==> src/rtl/ripple_sub4.sv <==
// Registered WIDTH-bit ripple-borrow subtractor, diff = (a - b) mod 2^WIDTH, built from gate primitives.
// Define SUB4_BORROW_OUT_EN to add a registered borrow_out port (1 iff a < b).
module ripple_sub4 #(
  parameter int WIDTH = 4
) (
  input  logic             clk,
  input  logic             rst,
  input  logic [WIDTH-1:0] a,
  input  logic [WIDTH-1:0] b,
`ifdef SUB4_BORROW_OUT_EN
  output logic             borrow_out,
`endif
  output logic [WIDTH-1:0] diff
);

  logic [WIDTH-1:0] bin;
  logic [WIDTH-1:0] d_vec;
  logic [WIDTH-1:0] diff_d;
  logic [WIDTH-1:0] diff_q;

  assign bin[0] = 1'b0;

  for (genvar i = 0; i < WIDTH; i++) begin : g_cell
    logic ab_x;
    xor u_x_ab (ab_x, a[i], b[i]);
    xor u_x_d  (d_vec[i], ab_x, bin[i]);

    // The last cell's borrow only exists when something reads it.
    if (i < WIDTH - 1) begin : g_borrow
      logic a_n, ab_xn, t_gen, t_prop;
      not u_n_a  (a_n, a[i]);
      not u_n_x  (ab_xn, ab_x);
      and u_a_g  (t_gen, a_n, b[i]);
      and u_a_p  (t_prop, ab_xn, bin[i]);
      or  u_o_b  (bin[i+1], t_gen, t_prop);
    end
  end

`ifdef SUB4_BORROW_OUT_EN
  logic final_borrow;
  logic borrow_d;
  logic borrow_q;
  logic last_a_n, last_xn, last_gen, last_prop;

  not u_last_n_a (last_a_n, a[WIDTH-1]);
  not u_last_n_x (last_xn, g_cell[WIDTH-1].ab_x);
  and u_last_g   (last_gen, last_a_n, b[WIDTH-1]);
  and u_last_p   (last_prop, last_xn, bin[WIDTH-1]);
  or  u_last_o   (final_borrow, last_gen, last_prop);

  always_comb begin
    borrow_d = rst ? 1'b0 : final_borrow;
  end

  always_ff @(posedge clk) begin
    borrow_q <= borrow_d;
  end

  assign borrow_out = borrow_q;
`endif

  // NOTE: reset is synchronous, so it is folded into the next-state value rather than the sensitivity list.
  always_comb begin
    diff_d = rst ? '0 : d_vec;
  end

  // NOTE: non-blocking assignment keeps every flop sampling pre-edge values.
  always_ff @(posedge clk) begin
    diff_q <= diff_d;
  end

  assign diff = diff_q;

endmodule

==> config.mk <==
export PLATFORM = asap7
export DESIGN_NAME = ripple_sub4
export DESIGN_NICKNAME = d
export VERILOG_FILES = /design/src/rtl/ripple_sub4.sv
export SDC_FILE = /design/constraint.sdc
export NUM_CORES = 1
export LEC_CHECK = 0
export ABC_AREA = 1
export BUFFER_PORTS_ARGS = -buffer_cell BUFx2_ASAP7_75t_R
export CORE_AREA = 2.5 2.5 6.6 6.8
export CORNER = TC
export CTS_BUF_LIST = BUFx16f_ASAP7_75t_R
export CTS_CLUSTER_DIAMETER = 5
export CTS_CLUSTER_SIZE = 14
export DETAILED_ROUTE_END_ITERATION = 6
export DIE_AREA = 0 0 9.1 9.3
export GPL_TIMING_DRIVEN = 0
export PLACE_DENSITY = 0.4
export REMOVE_ABC_BUFFERS = 1
export SETUP_SLACK_MARGIN = 2.0
export SLEW_MARGIN = 20
export SYNTH_ARGS = -nofsm -noshare
export SYNTH_HDL_FRONTEND = slang
export SYNTH_SLANG_ARGS = --single-unit
==> constraint.sdc <==
# times in ps, capacitances in fF
create_clock -name clk -period 440 [get_ports clk]
set_input_delay 0 -clock clk [delete_from_list [all_inputs] [get_ports clk]]
set_output_delay 0 -clock clk [all_outputs]
set_load 0.5 [all_outputs]
==> results.md <==
- Status: finished, final reports clean
- P&R area growth vs syn: 102.3%
- Clock root cell: BUFx16f
- Synth area leaders: DFFHQNx1, INVx1, FAx1, NOR2x1, AOI21x1
- Vias/cell: 3.063
- Diode count: 0
- FF+latch count, synth: 4
- Routability cong.: 0.4335
- Nature of the critical path endpoint: register
- Worst min path class: in -> reg
- Number of remaining DRC errors: 0
- Final non-filler cell total: 79
- Slew @ Worst Pin: 55.43 ps
- Die W: 9.100 um
- Fin nets: 63
- Seq/Total Area, Yosys: 37.04%
- Slowest cell on the critical path: FAx1
- Most frequent cells in the layout: BUFx2, INVx1, DFFHQNx1
- Reg clk slew, reported paths: 6 ps
- CTS Buf Count: 3
- Total gr overflow: 0
- WP data arrival: 173 ps
- YS warnings: 1
- PortBufs: 13
- Routed len/inst: 0.9494 um
- Relative max-transition margin: 82.68%
- Pin count of the biggest net entering global routing: 5
- Post-Place Cells: 70
- Commonest non-fill, non-tap cell in the layout: BUFx2
- Clock Tree Buf Depth: 2
- Fin. Hold Viols: 0
- Cells after Synth: 27
- Crit path capture: diff[2]$_SDFF_PP0_
- # setup viols final: 0
- Core area: 16.40 um2
- DPL Wire Length: 72.60 um
- Share of the synthesized area in the top cell type: 37.04%
- Worst setup startpoint: a[0]
- Worst Path Max Fanout: 2
- Initial Utilization: 19.20%
- P per Cell Area: 11930 mW/mm2
- Kind of start point of the critical path: input port
- Max incr delay on CP: 61 ps
- Die extent in y: 9.300 um
- Vias in the first global route: 278
- Worst Slack Setup Final: 284.6 ps
- I/O pin cnt: 14
- Post-CTS resize count: 0
- Antenna Nets Post-Route: 0
- Row cnt: 15
- DRT iter0 DRCs: 4
- H-tree Lvls: 1
- WS Path Type: in -> reg
- Netlist cell types: 10
- Via count: 242
- Setup WS pre-CTS: 252.7 ps
- Postcts setup bufs: 0
- 1st-pass router iterations: 2
- LEAKAGE: 0.005042 uW
- Worst Path Required: 458 ps
- Die ar.: 84.63 um2
- Syn_area_per_cell: 0.1166 um2
- Minimum clock period: 155.4 ps
- CTS Sinks: 4
- Maximum VDD drop: 0.003588 V
- Fillers: 90
- Share of layout cells above drive strength 1: 48.98%
- Synthesized cell area: 3.149 um2
- First-pass GRT wire length: 123 um
- Fin. max-slew vios: 0
- Final wirelength: 75 um
- Critical Path, Cell by Cell: BUFx2 > BUFx2 > OR2x2 > INVx1 > FAx1 > FAx1 > NOR2x1
- Fmax: 6.435 GHz
- Maxcap violations: 0
- Largest register FFs: 4
- Gr usage total: 1.314%
- CTS tree: done
- Largest area contributor in the netlist: DFFHQNx1
- Fin Setup TNS: 0 ps
- Ratio of final minimum period to clock period: 35.32%
- RSZ-0062 raised after global routing: false
## per-stage QoR
step	hold WS (ps)	cell area, um2	util (%)	power [uW]
4_1_cts	2.189	6.371	38.84	76.68
3_5_place_dp	19.86	4.972	30.31	20.59
2_1_floorplan	-5.291	3.149	-	17.03
6_report	2.123	6.371	38.84	76.03
3_3_place_gp	20.10	4.972	30.31	20.50
5_1_grt	3.343	6.371	38.84	78.13
## cells in the mapped netlist
| master | count |
|---|---|
| INVx1 | 10 |
| OR2x2 | 1 |
| NOR2x1 | 3 |
| XOR2x1 | 1 |
| OAI21x1 | 1 |
| FAx1 | 2 |
| AOI21x1 | 2 |
| NAND2x1 | 2 |
| AND2x2 | 1 |
| DFFHQNx1 | 4 |
## metal layers
| layer | wire [um] | global-route usage [%] |
|---|---|---|
| M2 | 16 | 1.786 |
| M3 | 28 | 1.752 |
| M4 | 12 | 0.9926 |
| M5 | 17 | 2.247 |
| M6 | 0 | 0 |
| M7 | 0 | 0 |
## power breakdown
part / internal, uW / total (uW) / switching (uW)
Sequential: 12.3 / 12.5 / 0.256
Combinational: 4.59 / 8.60 / 4.00
Clock: 46.8 / 54.9 / 8.06
Total: 63.7 / 76.0 / 12.3
## what timing repair did
| action | in CTS | in global routing |
|---|---|---|
| setup endpoints to repair | 0 | 0 |
| endpoints found under the hold margin | 4 | 0 |
| hold buffers | 6 | 0 |
## how the worst min path moves through the flow
| stage | depth (start not counted) | end | slack [ps] | from |
|---|---|---|---|---|
| 4_1_cts | 4 | diff[3]$_SDFF_PP0_ | 2 | b[3] |
| 3_5_place_dp | 2 | diff[3]$_SDFF_PP0_ | 20 | rst |
| 6_report | 4 | diff[3]$_SDFF_PP0_ | 2 | b[3] |
| 3_3_place_gp | 2 | diff[0]$_SDFF_PP0_ | 20 | rst |
| 5_1_grt | 4 | diff[3]$_SDFF_PP0_ | 3 | b[3] |
| 2_1_floorplan | 1 | diff[0]$_SDFF_PP0_ | -5 | rst |
## critical path: cells and delay by family
family	cells	cell delay, ps
and+or+nand+nor	2	41
buffers and inverters	3	48
adders and majority gates	2	84
## cell type report
type	instances	area (um2)	share of cell area (%)
Timing Repair Buffer	19	1.385	21.74
Multi-Input combinational cell	13	1.545	24.26
Sequential cell	4	1.166	18.31
Clock buffer	3	0.9623	15.10
Tap cell	30	0.8748	13.73
Inverter	10	0.4374	6.865
## cell families after synthesis
group / Yosys count / share of synthesized area, %
buffers and inverters: 10 / 13.89
AND/OR/NAND/NOR: 7 / 19.44
flip-flops: 4 / 37.04
AO/OA/AOI/OAI: 3 / 11.11
adder cells (fa/ha/maj): 2 / 12.96
XOR/XNOR: 1 / 5.556
No activity file was read; power rests on OpenSTA's default activity.
